`config.mk`:
```
export PLATFORM = asap7
export DESIGN_NAME = tff_count_ctrl
export DESIGN_NICKNAME = d
export VERILOG_FILES = /design/src/rtl/tff_count_ctrl.sv
export SDC_FILE = /design/constraint.sdc
export NUM_CORES = 1
export LEC_CHECK = 0
export BUFFER_PORTS_ARGS = -buffer_cell BUFx2_ASAP7_75t_R
export CORE_MARGIN = 1
export CORE_UTILIZATION = 47
export CORNER = BC
export CTS_BUF_LIST = BUFx8_ASAP7_75t_R
export DETAILED_ROUTE_END_ITERATION = 8
export PLACE_DENSITY = 0.73
export SLEW_MARGIN = 20
export SYNTH_ARGS = -nofsm -noshare
export SYNTH_HDL_FRONTEND = slang
export SYNTH_HIERARCHICAL = 1
export SYNTH_MINIMUM_KEEP_SIZE = 0
export SYNTH_SLANG_ARGS = --single-unit
```
`constraint.sdc`:
```
# times in ps, capacitances in fF
create_clock -name Clk -period 230 [get_ports Clk]
set_input_delay 11.5 -clock Clk [delete_from_list [all_inputs] [get_ports Clk]]
set_output_delay 11.5 -clock Clk [all_outputs]
set_load 2 [all_outputs]
```
`src/rtl/tff_count_ctrl.sv`:
```
// tff_count_ctrl: sequencing controller driving a bank of T flip-flops.
// Every change to Count comes from toggle enables; the controller supports
// parallel load, bounded up-count to a captured limit, down-count to zero,
// and abort, with a one-cycle Done pulse at the end of a completed run.

// Single T flip-flop with synchronous active-high reset.
module tff_cell (
  input  logic clk,
  input  logic rst,
  input  logic t,
  output logic q
);
  logic q_q;
  logic q_d;

  // Toggle when enabled, otherwise hold.
  always_comb begin
    q_d = q_q ^ t;
  end

  // Storage element; reset clears the bit.
  always_ff @(posedge clk) begin
    if (rst) q_q <= 1'b0;
    else     q_q <= q_d;
  end

  assign q = q_q;
endmodule

// state | meaning
// IDLE  | waiting; Load (priority) or Start accepted, inputs captured
// LOAD  | one cycle; toggles drive Count to the captured load value
// RUN   | count one step per cycle until terminal or Stop
// DONE  | one cycle; Done pulse, then back to IDLE
module tff_count_ctrl #(
  parameter int WIDTH = 4
) (
  input  logic             Clk,
  input  logic             Reset,
  input  logic             Start,
  input  logic             Load,
  input  logic             Up,
  input  logic             Stop,
  input  logic [WIDTH-1:0] Load_value,
  input  logic [WIDTH-1:0] Limit,
  output logic [WIDTH-1:0] Count,
  output logic [WIDTH-1:0] T_vec,
  output logic             Busy,
  output logic             Done
);
  typedef enum logic [1:0] {
    S_IDLE = 2'b00,
    S_LOAD = 2'b01,
    S_RUN  = 2'b10,
    S_DONE = 2'b11
  } state_t;

  state_t           state_q, state_d;
  logic [WIDTH-1:0] ld_q, ld_d;
  logic [WIDTH-1:0] lim_q, lim_d;
  logic             dir_q, dir_d;

  logic [WIDTH-1:0] t_up;
  logic [WIDTH-1:0] t_dn;
  logic             terminal;

  // Toggle chains for +1 and -1: a bit flips when all lower bits are 1 (up)
  // or all lower bits are 0 (down).
  always_comb begin
    t_up    = '0;
    t_dn    = '0;
    t_up[0] = 1'b1;
    t_dn[0] = 1'b1;
    for (int i = 1; i < WIDTH; i++) begin
      t_up[i] = t_up[i-1] & Count[i-1];
      t_dn[i] = t_dn[i-1] & ~Count[i-1];
    end
  end

  // Run ends at the captured limit going up, or at zero going down.
  always_comb begin
    terminal = dir_q ? (Count == lim_q) : (Count == '0);
  end

  // State and capture registers.
  always_ff @(posedge Clk) begin
    if (Reset) begin
      state_q <= S_IDLE;
      ld_q    <= '0;
      lim_q   <= '0;
      dir_q   <= 1'b0;
    end else begin
      state_q <= state_d;
      ld_q    <= ld_d;
      lim_q   <= lim_d;
      dir_q   <= dir_d;
    end
  end

  // Next-state and capture logic; Load beats Start, terminal beats Stop.
  always_comb begin
    state_d = state_q;
    ld_d    = ld_q;
    lim_d   = lim_q;
    dir_d   = dir_q;
    unique case (state_q)
      S_IDLE: begin
        if (Load) begin
          ld_d    = Load_value;
          state_d = S_LOAD;
        end else if (Start) begin
          lim_d   = Limit;
          dir_d   = Up;
          state_d = S_RUN;
        end
      end
      S_LOAD: state_d = S_IDLE;
      S_RUN: begin
        if (terminal)  state_d = S_DONE;
        else if (Stop) state_d = S_IDLE;
      end
      S_DONE: state_d = S_IDLE;
      default: state_d = S_IDLE;
    endcase
  end

  // Outputs: status decoded from state, toggles from state/Count/captures.
  always_comb begin
    T_vec = '0;
    Busy  = (state_q == S_LOAD) || (state_q == S_RUN);
    Done  = (state_q == S_DONE);
    unique case (state_q)
      S_LOAD: T_vec = Count ^ ld_q;
      S_RUN: begin
        if (!terminal && !Stop) T_vec = dir_q ? t_up : t_dn;
      end
      default: T_vec = '0;
    endcase
  end

  // The T flip-flop bank.
  for (genvar g = 0; g < WIDTH; g++) begin : g_bank
    tff_cell u_tff (
      .clk (Clk),
      .rst (Reset),
      .t   (T_vec[g]),
      .q   (Count[g])
    );
  end
endmodule

```
==> results of run 1 <==
kinds of logic (layout without fill, tap and decap cells):
logic type,Yosys count,in the layout,share of synthesized area (%)
compound gates,16,16,14.6
buf+inv,16,64,7.13
simple gates,30,30,24.4
flops,15,15,35.1
xor+xnor,14,14,18.7
power by group through the flow:
stage / registers, mW / clock network (mW) / logic, mW
2_1_floorplan: 0.123 / 0 / 0.0769
3_3_place_gp: 0.124 / 0 / 0.0950
3_5_place_dp: 0.124 / 0 / 0.0958
4_1_cts: 0.121 / 0.0958 / 0.106
5_1_grt: 0.122 / 0.0988 / 0.118
6_report: 0.121 / 0.0950 / 0.115
layout make-up:
type                            instances  area, um^2
Fill cell                             112        7.00
Sequential cell                        15        4.37
Multi-Input combinational cell         60        7.38
Tap cell                               36        1.05
Clock inverter                          1      0.0437
Inverter                               12       0.569
Clock buffer                            3       0.525
Timing Repair Buffer                   48        3.73
timing repair:
item                                   CTS  global route
pin swaps                                5             3
resized for setup                        1             2
endpoints found under the hold margin   11             0
hold buffers                             9             0
setup buffers                            6             5
setup endpoints to repair                4             4
through the flow:
step / utilization, % / hold WS (ps) / power, mW / area, um^2 / setup WS [ps]
CTS: 69.1 / 0.256 / 0.323 / 17.0 / 1.06
global placement: 61.9 / 33.9 / 0.219 / 15.3 / 14.6
floorplan: - / 7.05 / 0.200 / 12.5 / 1.68
finish: 71.6 / 0.445 / 0.331 / 17.7 / 4.46
detailed placement: 61.9 / 34.1 / 0.220 / 15.3 / 14.2
global route: 71.6 / 0.338 / 0.339 / 17.7 / 0.372
worst max-delay path: cells and delay by family (launching register included):
family	cells	cell delay, ps
AND/OR/NAND/NOR	2	68
flip-flops	1	42
AO/OA/AOI/OAI	1	26
buffers and inverters	3	44
worst max-delay path by stage:
| stage | cells after the start | slack (ps) | to |
|---|---|---|---|
| 6_report | 6 | 4 | T_vec[2] |
| 5_1_grt | 6 | 0.4 | T_vec[1] |
| 4_1_cts | 6 | 1 | T_vec[2] |
| 3_5_place_dp | 7 | 14 | g_bank[1].u_tff/q |
| 3_3_place_gp | 7 | 15 | g_bank[3].u_tff/q |
| 2_1_floorplan | 8 | 2 | g_bank[1].u_tff/q |
per-layer routing:
| layer | up-vias | GRT usage [%] | routed length [um] |
|---|---|---|---|
| M1 | 393 | - | - |
| M2 | 543 | 12.7 | 89 |
| M3 | 70 | 13.8 | 136 |
| M4 | 19 | 3.06 | 24 |
| M5 | 0 | 3.04 | 11 |
| M6 | 0 | 0 | 0 |
| M7 | - | 0 | 0 |
flip-flops by register name, summed over array words and instances, names as in the netlist:
signal          cells
dir_q               1
g_bank.u_tff/q      4
ld_q                4
lim_q               4
state_q             2
cell usage in the layout (no fill, tap or decap):
cell type,synthesis,routed
OR5x1_ASAP7_75t_R,2,2
XNOR2x2_ASAP7_75t_R,6,6
OR3x1_ASAP7_75t_R,2,2
AO32x1_ASAP7_75t_R,3,3
BUFx2_ASAP7_75t_R,3,32
OA211x2_ASAP7_75t_R,10,10
INVx1_ASAP7_75t_R,12,10
XNOR2x1_ASAP7_75t_R,2,2
DFFHQNx1_ASAP7_75t_R,15,15
XOR2x2_ASAP7_75t_R,2,2
NOR2x1_ASAP7_75t_R,3,3
AND2x2_ASAP7_75t_R,1,1
OR2x4_ASAP7_75t_R,1,1
INVx2_ASAP7_75t_R,0,3
XOR2x1_ASAP7_75t_R,4,4
BUFx3_ASAP7_75t_R,0,16
BUFx8_ASAP7_75t_R,0,3
NAND2x1_ASAP7_75t_R,9,9
AND4x2_ASAP7_75t_R,2,2
AND5x2_ASAP7_75t_R,0,1
AO21x1_ASAP7_75t_R,1,1
OR2x2_ASAP7_75t_R,1,1
OR4x1_ASAP7_75t_R,1,1
AND3x1_ASAP7_75t_R,3,3
NOR2x2_ASAP7_75t_R,4,4
OA21x2_ASAP7_75t_R,1,1
AOI21x1_ASAP7_75t_R,1,1
==> results summary, run 1 <==
The flow ran to the end, and the final reports show no timing, DRC or antenna violations. The maximum clock skew at final layout is 0.901 ps. DFFHQNx1_ASAP7_75t_R is the most common cell in the netlist. The number of buffers added on ports came out at 23. The worst hold path class is in2reg. The terminating pin of the worst hold path is dir_q.

The signal on the critical path passes through INVx2 -> BUFx3 -> OR5x1 -> AND5x2 -> AO32x1 -> BUFx2. The start point of the worst min-delay path is Up. For the worst setup path, the data arrival time is 214 ps. The reg2reg setup slack is 16 ps. The switching power summed over all nets came out at 91.9 uW. The beginning of the critical path is g_bank[0].u_tff/q. The die footprint is 51.1 um^2. The proportion of power drawn by combinational gates is 34.7%.

The share of async-settable or async-resettable flops after synthesis is 0%. The distinct cell type count after synthesis is 25. The finished layout holds 175 standard cells, fillers aside.

The share of total power in sequential cells is 36.7%. The number of cells on the worst reg-to-reg path is 8. The highest clock rate came out at 4.43 GHz. The final cycle utilization of the critical path came out at 98.1%. The number of placed instances, taps included, is 151.

The number of max-capacitance violations reported came out at 0. STA classifies the critical path startpoint as a register. The die is 7.15 um wide.

The number of cells on the worst hold path is 2. The net count reported at finish is 154. The clock period minus worst slack is 226 ps. The data required time of the worst path came out at 219 ps.

The critical-path maximum fanout came out at 5. The core area is 24.7 um^2. By count the netlist is led by 15 x DFFHQNx1_ASAP7_75t_R, 12 x INVx1_ASAP7_75t_R, 10 x OA211x2_ASAP7_75t_R.

The worst slew slack as a fraction of its limit came out at 80.4%. Counting the buffers created by CTS gives 3. The relative area change from synthesis to final layout came out at 41.8%. Among all stages on the critical path, the largest delay is contributed by DFFHQNx1_ASAP7_75t_R. The cell-internal power came out at 239 uW. The last weighted congestion value of the routability-driven placer came out at 0.477. The switching portion of total power came out at 27.7%.

The sequential element share of the synthesized area came out at 35.1%. STA classifies the critical path endpoint as an output port. The share of Yosys cell area claimed by the top area cell type is 35.1%. Counting every instance in the synthesized netlist gives 91. Ranked by total cell area, the synthesized netlist is headed by DFFHQNx1_ASAP7_75t_R 35%, OA211x2_ASAP7_75t_R 9.4%, XNOR2x2_ASAP7_75t_R 7.7%, NAND2x1_ASAP7_75t_R 6.3%, XOR2x1_ASAP7_75t_R 5.6%. The first-pass detailed-route iteration total is 2. The via count of the first global-routing pass was 946. The count of final max-slew check failures came out at 0. 0 antenna diodes ended up in the layout.

The largest stage delay on the critical path came out at 42 ps. The analysis attributes to cell leakage a power of 12.1 nW. Detailed placement finished with a half-perimeter wire length of 175 um. The routed wire length came out at 262 um. 24 I/O pins were placed. The number of buffers between clock root and the deepest sink is 2. The detailed router finished its first iteration with 15 violations.

The startpoint identified for the worst register-to-register timing path is g_bank[0].u_tff/q. The count of endpoints failing setup in the final report came out at 0. Global routing used 6.68% of the available tracks.

The clock latency of the later-clocked register in the worst-skew pair is 33 ps. The post-synthesis cell area came out at 12.5 um^2. The y dimension of the die came out at 7.15 um. The number of core rows is 18.

Synthesis produced a netlist with a net count of 105. The transition at the pin with the smallest max-transition slack is 62.6 ps. The Yosys step of the flow raised 36 warnings. The cell type contributing the most total cell area after synthesis is DFFHQNx1_ASAP7_75t_R. The DRC violation count after routing is 0.

The final total negative setup slack is 0 ps. In this run the power density over the cells is 18700 nW/um^2. The post-route netlist has 59.7% of its cells at a drive strength greater than 1.

By startpoint and endpoint, the worst setup path is classified as reg2out. The number of nets with antenna violations after routing came out at 0. The TritonCTS clock tree is done.

The total number of vias is 1025. The wire length of the first global-routing pass is 424 um. The post-detailed-route via-to-cell ratio is 5.86. In this run the clock root is driven by a BUFx8_ASAP7_75t_R.

In the synthesized netlist the dominant register cell turns out to be DFFHQNx1_ASAP7_75t_R. The overall overflow remaining after global route came out at 0. The clock transition at the registers of the reported paths came out at 10 ps. Entering global routing, the biggest net connects 11 pins.

For this configuration, the core starts out at a cell density of 50.5%. The number of synthesized register bits came out at 15. The worst-case IR drop observed on VDD is 6.88 mV. Setup repair after global routing left no endpoint under its margin.

The total clock sinks came out at 15. The synthesized area per cell is 0.137 um^2. The total count of hold-check failures in the final report came out at 0. In this run the number of H-tree levels came out at 1.

The clock network fraction of total power is 28.7%. After detailed routing, the average wire length per cell comes to 1.50 um. The endpoint identified for the worst register-to-register timing path is g_bank[2].u_tff/q.
Power figures use the tool's default switching activity.
==> run 2: changes to the inputs <==
==> constraint.sdc (replaced) <==
# times in ps, capacitances in fF
create_clock -name Clk -period 230 [get_ports Clk]
set_input_delay 23 -clock Clk [delete_from_list [all_inputs] [get_ports Clk]]
set_output_delay 23 -clock Clk [all_outputs]
set_load 2 [all_outputs]
==> run 2 against run 1 <==
  * The run now ends with setup timing unresolved
  * Setup slack got worse by 6.3 ps
  * Die area unchanged
  * Sequential cell count unchanged
  * Critical path depth unchanged
  * Clock-buffer cell count unchanged
  * Via count decreased by 8.6%
  * Global-route usage decreased by 0.058 points
  * Combinational power decreased by 3%
  * Maximum frequency decreased by 2.7%
  * Highest routed layer unchanged
  * Non-clock buffer count decreased by 9
  * Hold slack improved by 9.4 ps
==> results summary, run 2 (synthesized netlist as in run 1, its figures left out) <==
The length of routed M3 wiring came out at 128 um (was 136 um). The data required time of the worst path is 207 ps (was 219 ps). The count of antenna diodes in the layout came out at 0 (unchanged). The transition at the pin with the smallest max-transition slack is 62.9 ps (was 62.6 ps).

The net count reported at finish is 145 (was 154). The data arrival time of the worst path came out at 209 ps (was 214 ps). The clock transition at the registers of the reported paths is 10 ps (about the same). The overall fraction of global-route tracks in use is 6.62% (was 6.68%). The switching power summed over all nets came to 89.8 uW (was 91.9 uW). The cell at the root of the clock tree is BUFx8_ASAP7_75t_R (unchanged). The number of core rows is 18 (unchanged). The number of max-capacitance violations reported came out at 0 (unchanged).

The routed wire length is 246 um (was 262 um). The number of buffers between clock root and the deepest sink is 2 (unchanged). The type of the worst setup path was reg2out (unchanged).

The share of total power in sequential cells is 37.1% (was 36.7%). The DRC violation count after routing came out at 0 (unchanged). The static power due to leakage came out at 11.9 nW (was 12.1 nW).

The total power consumption of the routed design came to 327 uW (was 331 uW). The wire length of the first global-routing pass came to 417 um (was 424 um). The first-pass detailed-route iteration total is 2 (unchanged). The y dimension of the die came out at 7.15 um (unchanged). The total clock sinks is 15 (unchanged).

The number of buffers added on ports came to 23 (unchanged). The die footprint was 51.1 um^2 (unchanged). The number of nets with antenna violations after routing came out at 0 (unchanged). The average detailed-routed wire length per instance is 1.48 um (was 1.50 um). The type of element launching the critical path is a register (unchanged). The overall overflow remaining after global route is 0 (unchanged).

Most frequent cells in the layout: 19 x BUFx3_ASAP7_75t_R, 19 x BUFx2_ASAP7_75t_R, 15 x DFFHQNx1_ASAP7_75t_R (was 32 x BUFx2_ASAP7_75t_R, 16 x BUFx3_ASAP7_75t_R, 15 x DFFHQNx1_ASAP7_75t_R). The final reports fail on setup timing. The switching portion of total power came out at 27.4% (was 27.7%). The M2 layer wirelength in the final routing is 82 um (was 89 um). The via count of the first global-routing pass is 929 (was 946). The final-layout fill cell count is 114 (was 112). The die outline width came out at 7.15 um (unchanged).

Unrepaired setup endpoints after global routing: true (was false). The area of the multi-input gates is 7.38 um^2 (unchanged). The DRC violation total after the first TritonRoute iteration is 7 (was 15).

The number of ports placed on the die boundary came out at 24 (unchanged). The count of endpoints failing setup in the final report is 3 (was 0). The TritonCTS clock tree is done (unchanged). The share of final-layout standard cells stronger than drive strength 1 is 56.9% (was 59.7%). The pin count of the biggest net entering global routing came out at 11 (unchanged).

The relative area change from synthesis to final layout came out at 37.2% (was 41.8%). The power density normalized to cell area came out at 19100 nW/um^2 (was 18700 nW/um^2). The final cycle utilization of the critical path was 101% (was 98.1%). The sequential cell area came to 4.37 um^2 (unchanged).

The nature of the critical path endpoint is an output port (unchanged). Outcome: finished, violations left (was completed). The largest voltage drop on the vdd net is 6.76 mV (was 6.88 mV). The total count of hold-check failures in the final report is 0 (unchanged). The clock network fraction of total power is 28.9% (was 28.7%). The core area came out at 24.7 um^2 (unchanged). The number of hold-repair buffers added at the cts stage is 0 (was 9).

The maximum clock skew at final layout came to 1.10 ps (was 0.901 ps). The pre-CTS worst setup slack came out at 14.2 ps (unchanged). The count of final max-slew check failures is 0 (unchanged). The worst slew slack as a fraction of its limit came out at 80.4% (about the same). The final HPWL from detailed placement came to 175 um (unchanged). The worst hold path class is in2reg (unchanged). The M4 wire length is 24 um (unchanged). The clock latency of the later-clocked register in the worst-skew pair is 33 ps (about the same).

The maximum level of the CTS H-tree came out at 1 (unchanged). The total number of vias came to 937 (was 1025). The proportion of power drawn by combinational gates is 34.0% (was 34.7%). The post-detailed-route via-to-cell ratio came out at 5.64 (was 5.86).

The clock period minus worst slack came out at 232 ps (was 226 ps). The critical-path maximum fanout is 4 (was 5). The end-of-flow core utilization came out at 69.3% (was 71.6%). The worst path setup slack after routing is -1.80 ps (was 4.46 ps). The last weighted congestion value of the routability-driven placer is 0.477 (unchanged).

The cell-internal power came out at 237 uW (was 239 uW). The initial core utilization came out at 50.5% (unchanged). The highest clock rate came out at 4.31 GHz (was 4.43 GHz). The number of buffers added by the clock tree synthesis step came to 3 (unchanged).
-- run 2: changes by cell type in the layout (fill, tap and decap cells not counted), sizes merged --
cell,change
BUF,-9
-- run 2: final timing paths --
check | start | end | cells past startpoint | slack (ps)
worst max-delay path | g_bank[3].u_tff/q | T_vec[3] | 6 | -2
worst min-delay path | Limit[1] | lim_q[1] | 2 | 10
worst max register to register | g_bank[1].u_tff/q | g_bank[3].u_tff/q | 9 | 9
worst min register to register | g_bank[2].u_tff/q | g_bank[2].u_tff/q | 2 | 53
-- run 2: repair_timing --
item / 4_1_cts / 5_1_grt
endpoints found under the setup margin: 4 / 4
setup buffers: 9 / 2
pin swaps: 6 / 4
gates resized for setup: 7 / 1
endpoints found under the hold margin: 0 / 0
-- run 2: cell type report --
| cell class | instances | share of cell area, % |
|---|---|---|
| clock buffer | 3 | 3.07 |
| timing repair buffer | 39 | 18.5 |
| tap | 36 | 6.14 |
| inverter | 12 | 3.32 |
| multi-input combinational | 60 | 43.1 |
| sequential | 15 | 25.6 |
| clock inverter | 1 | 0.256 |
-- run 2: power groups by stage --
| stage | clock [mW] | combinational [mW] | sequential, mW |
|---|---|---|---|
| 2_1_floorplan | 0 | 0.0769 | 0.123 |
| 3_3_place_gp | 0 | 0.0950 | 0.124 |
| 3_5_place_dp | 0 | 0.0958 | 0.124 |
| 4_1_cts | 0.0958 | 0.110 | 0.121 |
| 5_1_grt | 0.0989 | 0.115 | 0.122 |
| 6_report | 0.0945 | 0.111 | 0.121 |
-- run 2: worst max-delay path: stages, from the launching register on --
cell and delay (ps):
DFFHQNx1_ASAP7_75t_R 37, INVx1_ASAP7_75t_R 12, XNOR2x2_ASAP7_75t_R 26, OR5x1_ASAP7_75t_R 37, AND5x2_ASAP7_75t_R 21, AO32x1_ASAP7_75t_R 26, BUFx3_ASAP7_75t_R 16
-- run 2: routing by layer --
layer / share of wire, % / up-vias / GRT usage (%)
M7: 0 / - / 0
M6: 0 / 0 / 0
M5: 4.1 / 0 / 2.96
M4: 9.8 / 17 / 3.31
M3: 52 / 53 / 13.3
M2: 33 / 491 / 12.9
M1: - / 376 / -
-- run 2: through the flow --
stage | area (um^2) | TNS [ps] | instances | hold WS [ps]
6_report | 17.1 | -3.80 | 166 | 9.88
5_1_grt | 17.1 | -18.9 | 166 | 9.25
4_1_cts | 16.9 | -17.1 | 164 | 10.1
3_5_place_dp | 15.3 | 0 | 151 | 45.6
3_3_place_gp | 15.3 | 0 | 151 | 45.4
2_1_floorplan | 12.5 | 0 | 91 | 18.5
==> run 3: changes to the inputs <==
SKIP_CTS_REPAIR_TIMING = 1   (was default)
==> run 3 against run 2 <==
  * The run still ends with setup timing unresolved
  * Global-route usage down 0.30 points
  * Via count increased by 4.7%
  * Final cell count grew 0.60%
  * Power is 0.98% higher
  * Clock power increased by 1%
  * Non-clock buffer count increased by 1
  * Clock-buffer cell count unchanged
  * Wire length increased by 9.3%
  * Critical path type unchanged
  * Largest cell class unchanged
==> results summary, run 3 (synthesized netlist as in run 1, its figures left out) <==
Outcome: finished, violations left (unchanged). Violated checks: setup timing (unchanged). The TritonCTS clock tree is done (unchanged).

The number of buffers added by the clock tree synthesis step is 3 (unchanged). The static power due to leakage came out at 12.0 nW (was 11.9 nW). The cell count after placement was 151 (unchanged). The relative area change from synthesis to final layout came out at 37.8% (was 37.2%). The final cell count without fillers is 167 (was 166). The highest-delay cell along the critical path is DFFHQNx1_ASAP7_75t_R (unchanged).

The post-detailed-route via-to-cell ratio was 5.87 (was 5.64). The transition at the pin with the smallest max-transition slack is 64.4 ps (was 62.9 ps). The initial core utilization came out at 50.5% (unchanged). Most frequent cells in the layout: 20 x BUFx3_ASAP7_75t_R, 19 x BUFx2_ASAP7_75t_R, 15 x DFFHQNx1_ASAP7_75t_R (was 19 x BUFx3_ASAP7_75t_R, 19 x BUFx2_ASAP7_75t_R, 15 x DFFHQNx1_ASAP7_75t_R).

The power density normalized to cell area came out at 19200 nW/um^2 (was 19100 nW/um^2). The maximum level of the CTS H-tree came to 1 (unchanged). The worst slew slack as a fraction of its limit is 79.9% (was 80.4%). The count of endpoints failing setup in the final report came out at 4 (was 3). The data arrival time of the worst path came out at 214 ps (was 209 ps). The clock transition at the registers of the reported paths came out at 10 ps (about the same). The via count of the first global-routing pass is 887 (was 929). The final cycle utilization of the critical path was 103% (was 101%). The total clock sinks is 15 (unchanged). The number of buffers between clock root and the deepest sink is 2 (unchanged). The type of the worst setup path was reg2out (unchanged). The cell at the root of the clock tree is BUFx8_ASAP7_75t_R (unchanged). The category of cells accounting for the largest share of critical-path delay is simple AND/OR/NAND/NOR gates (unchanged). The critical path buffer and inverter count is 2 (unchanged).

The M2 layer wirelength in the final routing is 90 um (was 82 um). The total count of hold-check failures in the final report is 0 (unchanged). The last weighted congestion value of the routability-driven placer is 0.477 (unchanged). The average detailed-routed wire length per instance came out at 1.61 um (was 1.48 um). The clock period minus worst slack came to 237 ps (was 232 ps).

The M4 wire length is 29 um (was 24 um). The pin count of the biggest net entering global routing came out at 11 (unchanged). The largest voltage drop on the vdd net came to 6.85 mV (was 6.76 mV).

The share of final-layout standard cells stronger than drive strength 1 is 56.5% (was 56.9%). The count of final max-slew check failures came out at 0 (unchanged). The count of antenna diodes in the layout came out at 0 (unchanged). The wire length of the first global-routing pass is 399 um (was 417 um). The y dimension of the die came to 7.15 um (unchanged). The first-pass detailed-route iteration total came out at 4 (was 2). The end-of-flow core utilization came out at 69.6% (was 69.3%). The routed wire length came out at 269 um (was 246 um).

Unrepaired setup endpoints after global routing: true (unchanged). The length of routed M3 wiring came out at 137 um (was 128 um). The highest signal layer in the routed design is M5 (unchanged). The number of ports placed on the die boundary is 24 (unchanged). The final HPWL from detailed placement was 175 um (unchanged). The commonest non-fill, non-tap cell in the layout is BUFx3_ASAP7_75t_R. The highest clock rate was 4.22 GHz (was 4.31 GHz). The number of buffers added on ports is 23 (unchanged). The number of max-capacitance violations reported came out at 0 (unchanged).

The type of element launching the critical path is a register (unchanged). The DRC violation count after routing came out at 0 (unchanged). Crit-path cells: INVx2 -> XNOR2x2 -> OR5x1 -> AND5x2 -> AO32x1 -> BUFx3 (was INVx1 -> XNOR2x2 -> OR5x1 -> AND5x2 -> AO32x1 -> BUFx3). The number of core rows is 18 (unchanged). The total number of vias is 981 (was 937).

The worst hold path class is in2reg (unchanged). The nature of the critical path endpoint is an output port (unchanged). The clock latency of the later-clocked register in the worst-skew pair came out at 33 ps (about the same). The number of nets with antenna violations after routing is 0 (unchanged).

The final-layout fill cell count is 121 (was 114). The core area came to 24.7 um^2 (unchanged). The worst path setup slack after routing is -7.23 ps (was -1.80 ps). The data required time of the worst path came out at 207 ps (about the same). The die outline width came out at 7.15 um (unchanged). The critical-path maximum fanout came out at 4 (unchanged). The overall overflow remaining after global route is 0 (unchanged). The largest stage delay on the critical path came out at 41 ps (was 37 ps).

The DRC violation total after the first TritonRoute iteration is 17 (was 7). The overall fraction of global-route tracks in use came out at 6.32% (was 6.62%). The die footprint came out at 51.1 um^2 (unchanged). The maximum clock skew at final layout is 1.02 ps (was 1.10 ps). The net count reported at finish came out at 146 (was 145).
-- run 3: cell count changes in the layout (fill, tap and decap cells not counted), sizes merged --
cell,previous run,this run
BUF,42,43
-- run 3: cell type report --
| class | instances | area (um^2) | share of cell area, % |
|---|---|---|---|
| timing repair buffer | 40 | 3.25 | 18.9 |
| tap | 36 | 1.05 | 6.11 |
| inverter | 12 | 0.554 | 3.23 |
| sequential | 15 | 4.37 | 25.5 |
| multi-input combinational | 60 | 7.38 | 43.0 |
| clock inverter | 1 | 0.0437 | 0.255 |
| clock buffer | 3 | 0.525 | 3.06 |
-- run 3: worst reg2reg max path, stage delays in order, from the launching register on --
cell and delay, ps:
DFFHQNx1_ASAP7_75t_R 41, INVx2_ASAP7_75t_R 11, XNOR2x2_ASAP7_75t_R 26, OR5x1_ASAP7_75t_R 39, AND5x2_ASAP7_75t_R 22, AO32x1_ASAP7_75t_R 26
BUFx3_ASAP7_75t_R 15, XOR2x1_ASAP7_75t_R 19, NOR2x2_ASAP7_75t_R 8
-- run 3: per-layer routing --
| metal | GRT usage, % | vias up |
|---|---|---|
| M2 | 12.7 | 510 |
| M5 | 3.04 | 0 |
| M1 | - | 377 |
| M6 | 0 | 0 |
| M4 | 2.98 | 17 |
| M7 | 0 | - |
| M3 | 12.3 | 77 |
-- run 3: per-stage QoR --
stage | setup slack, ps | setup TNS, ps | instance area, um^2 | total power, mW | hold WS, ps
finish | -7.23 | -25.3 | 17.2 | 0.330 | 9.65
global route | -11.5 | -41.1 | 17.2 | 0.338 | 9.04
CTS | -18.5 | -66.4 | 15.8 | 0.314 | 10.1
detailed placement | 14.2 | 0 | 15.3 | 0.220 | 45.6
global placement | 14.6 | 0 | 15.3 | 0.219 | 45.4
floorplan | 1.68 | 0 | 12.5 | 0.200 | 18.5
-- run 3: report_power, final --
group | total, mW | leakage, nW | switching [mW] | internal [mW]
sequential | 0.121 | 2.44 | 0.00875 | 0.112
clock | 0.0956 | 0.473 | 0.0355 | 0.0600
combinational | 0.114 | 9.10 | 0.0478 | 0.0659
total | 0.330 | 12.0 | 0.0921 | 0.238
-- run 3: final timing paths --
| check | slack, ps | depth (start not counted) | start | endpoint |
|---|---|---|---|---|
| worst max-delay path | -7 | 6 | g_bank[1].u_tff/q | T_vec[2] |
| worst min-delay path | 10 | 2 | Load_value[0] | ld_q[0] |
| worst max register to register | 15 | 8 | g_bank[1].u_tff/q | g_bank[2].u_tff/q |
| worst min register to register | 58 | 3 | g_bank[3].u_tff/q | g_bank[3].u_tff/q |
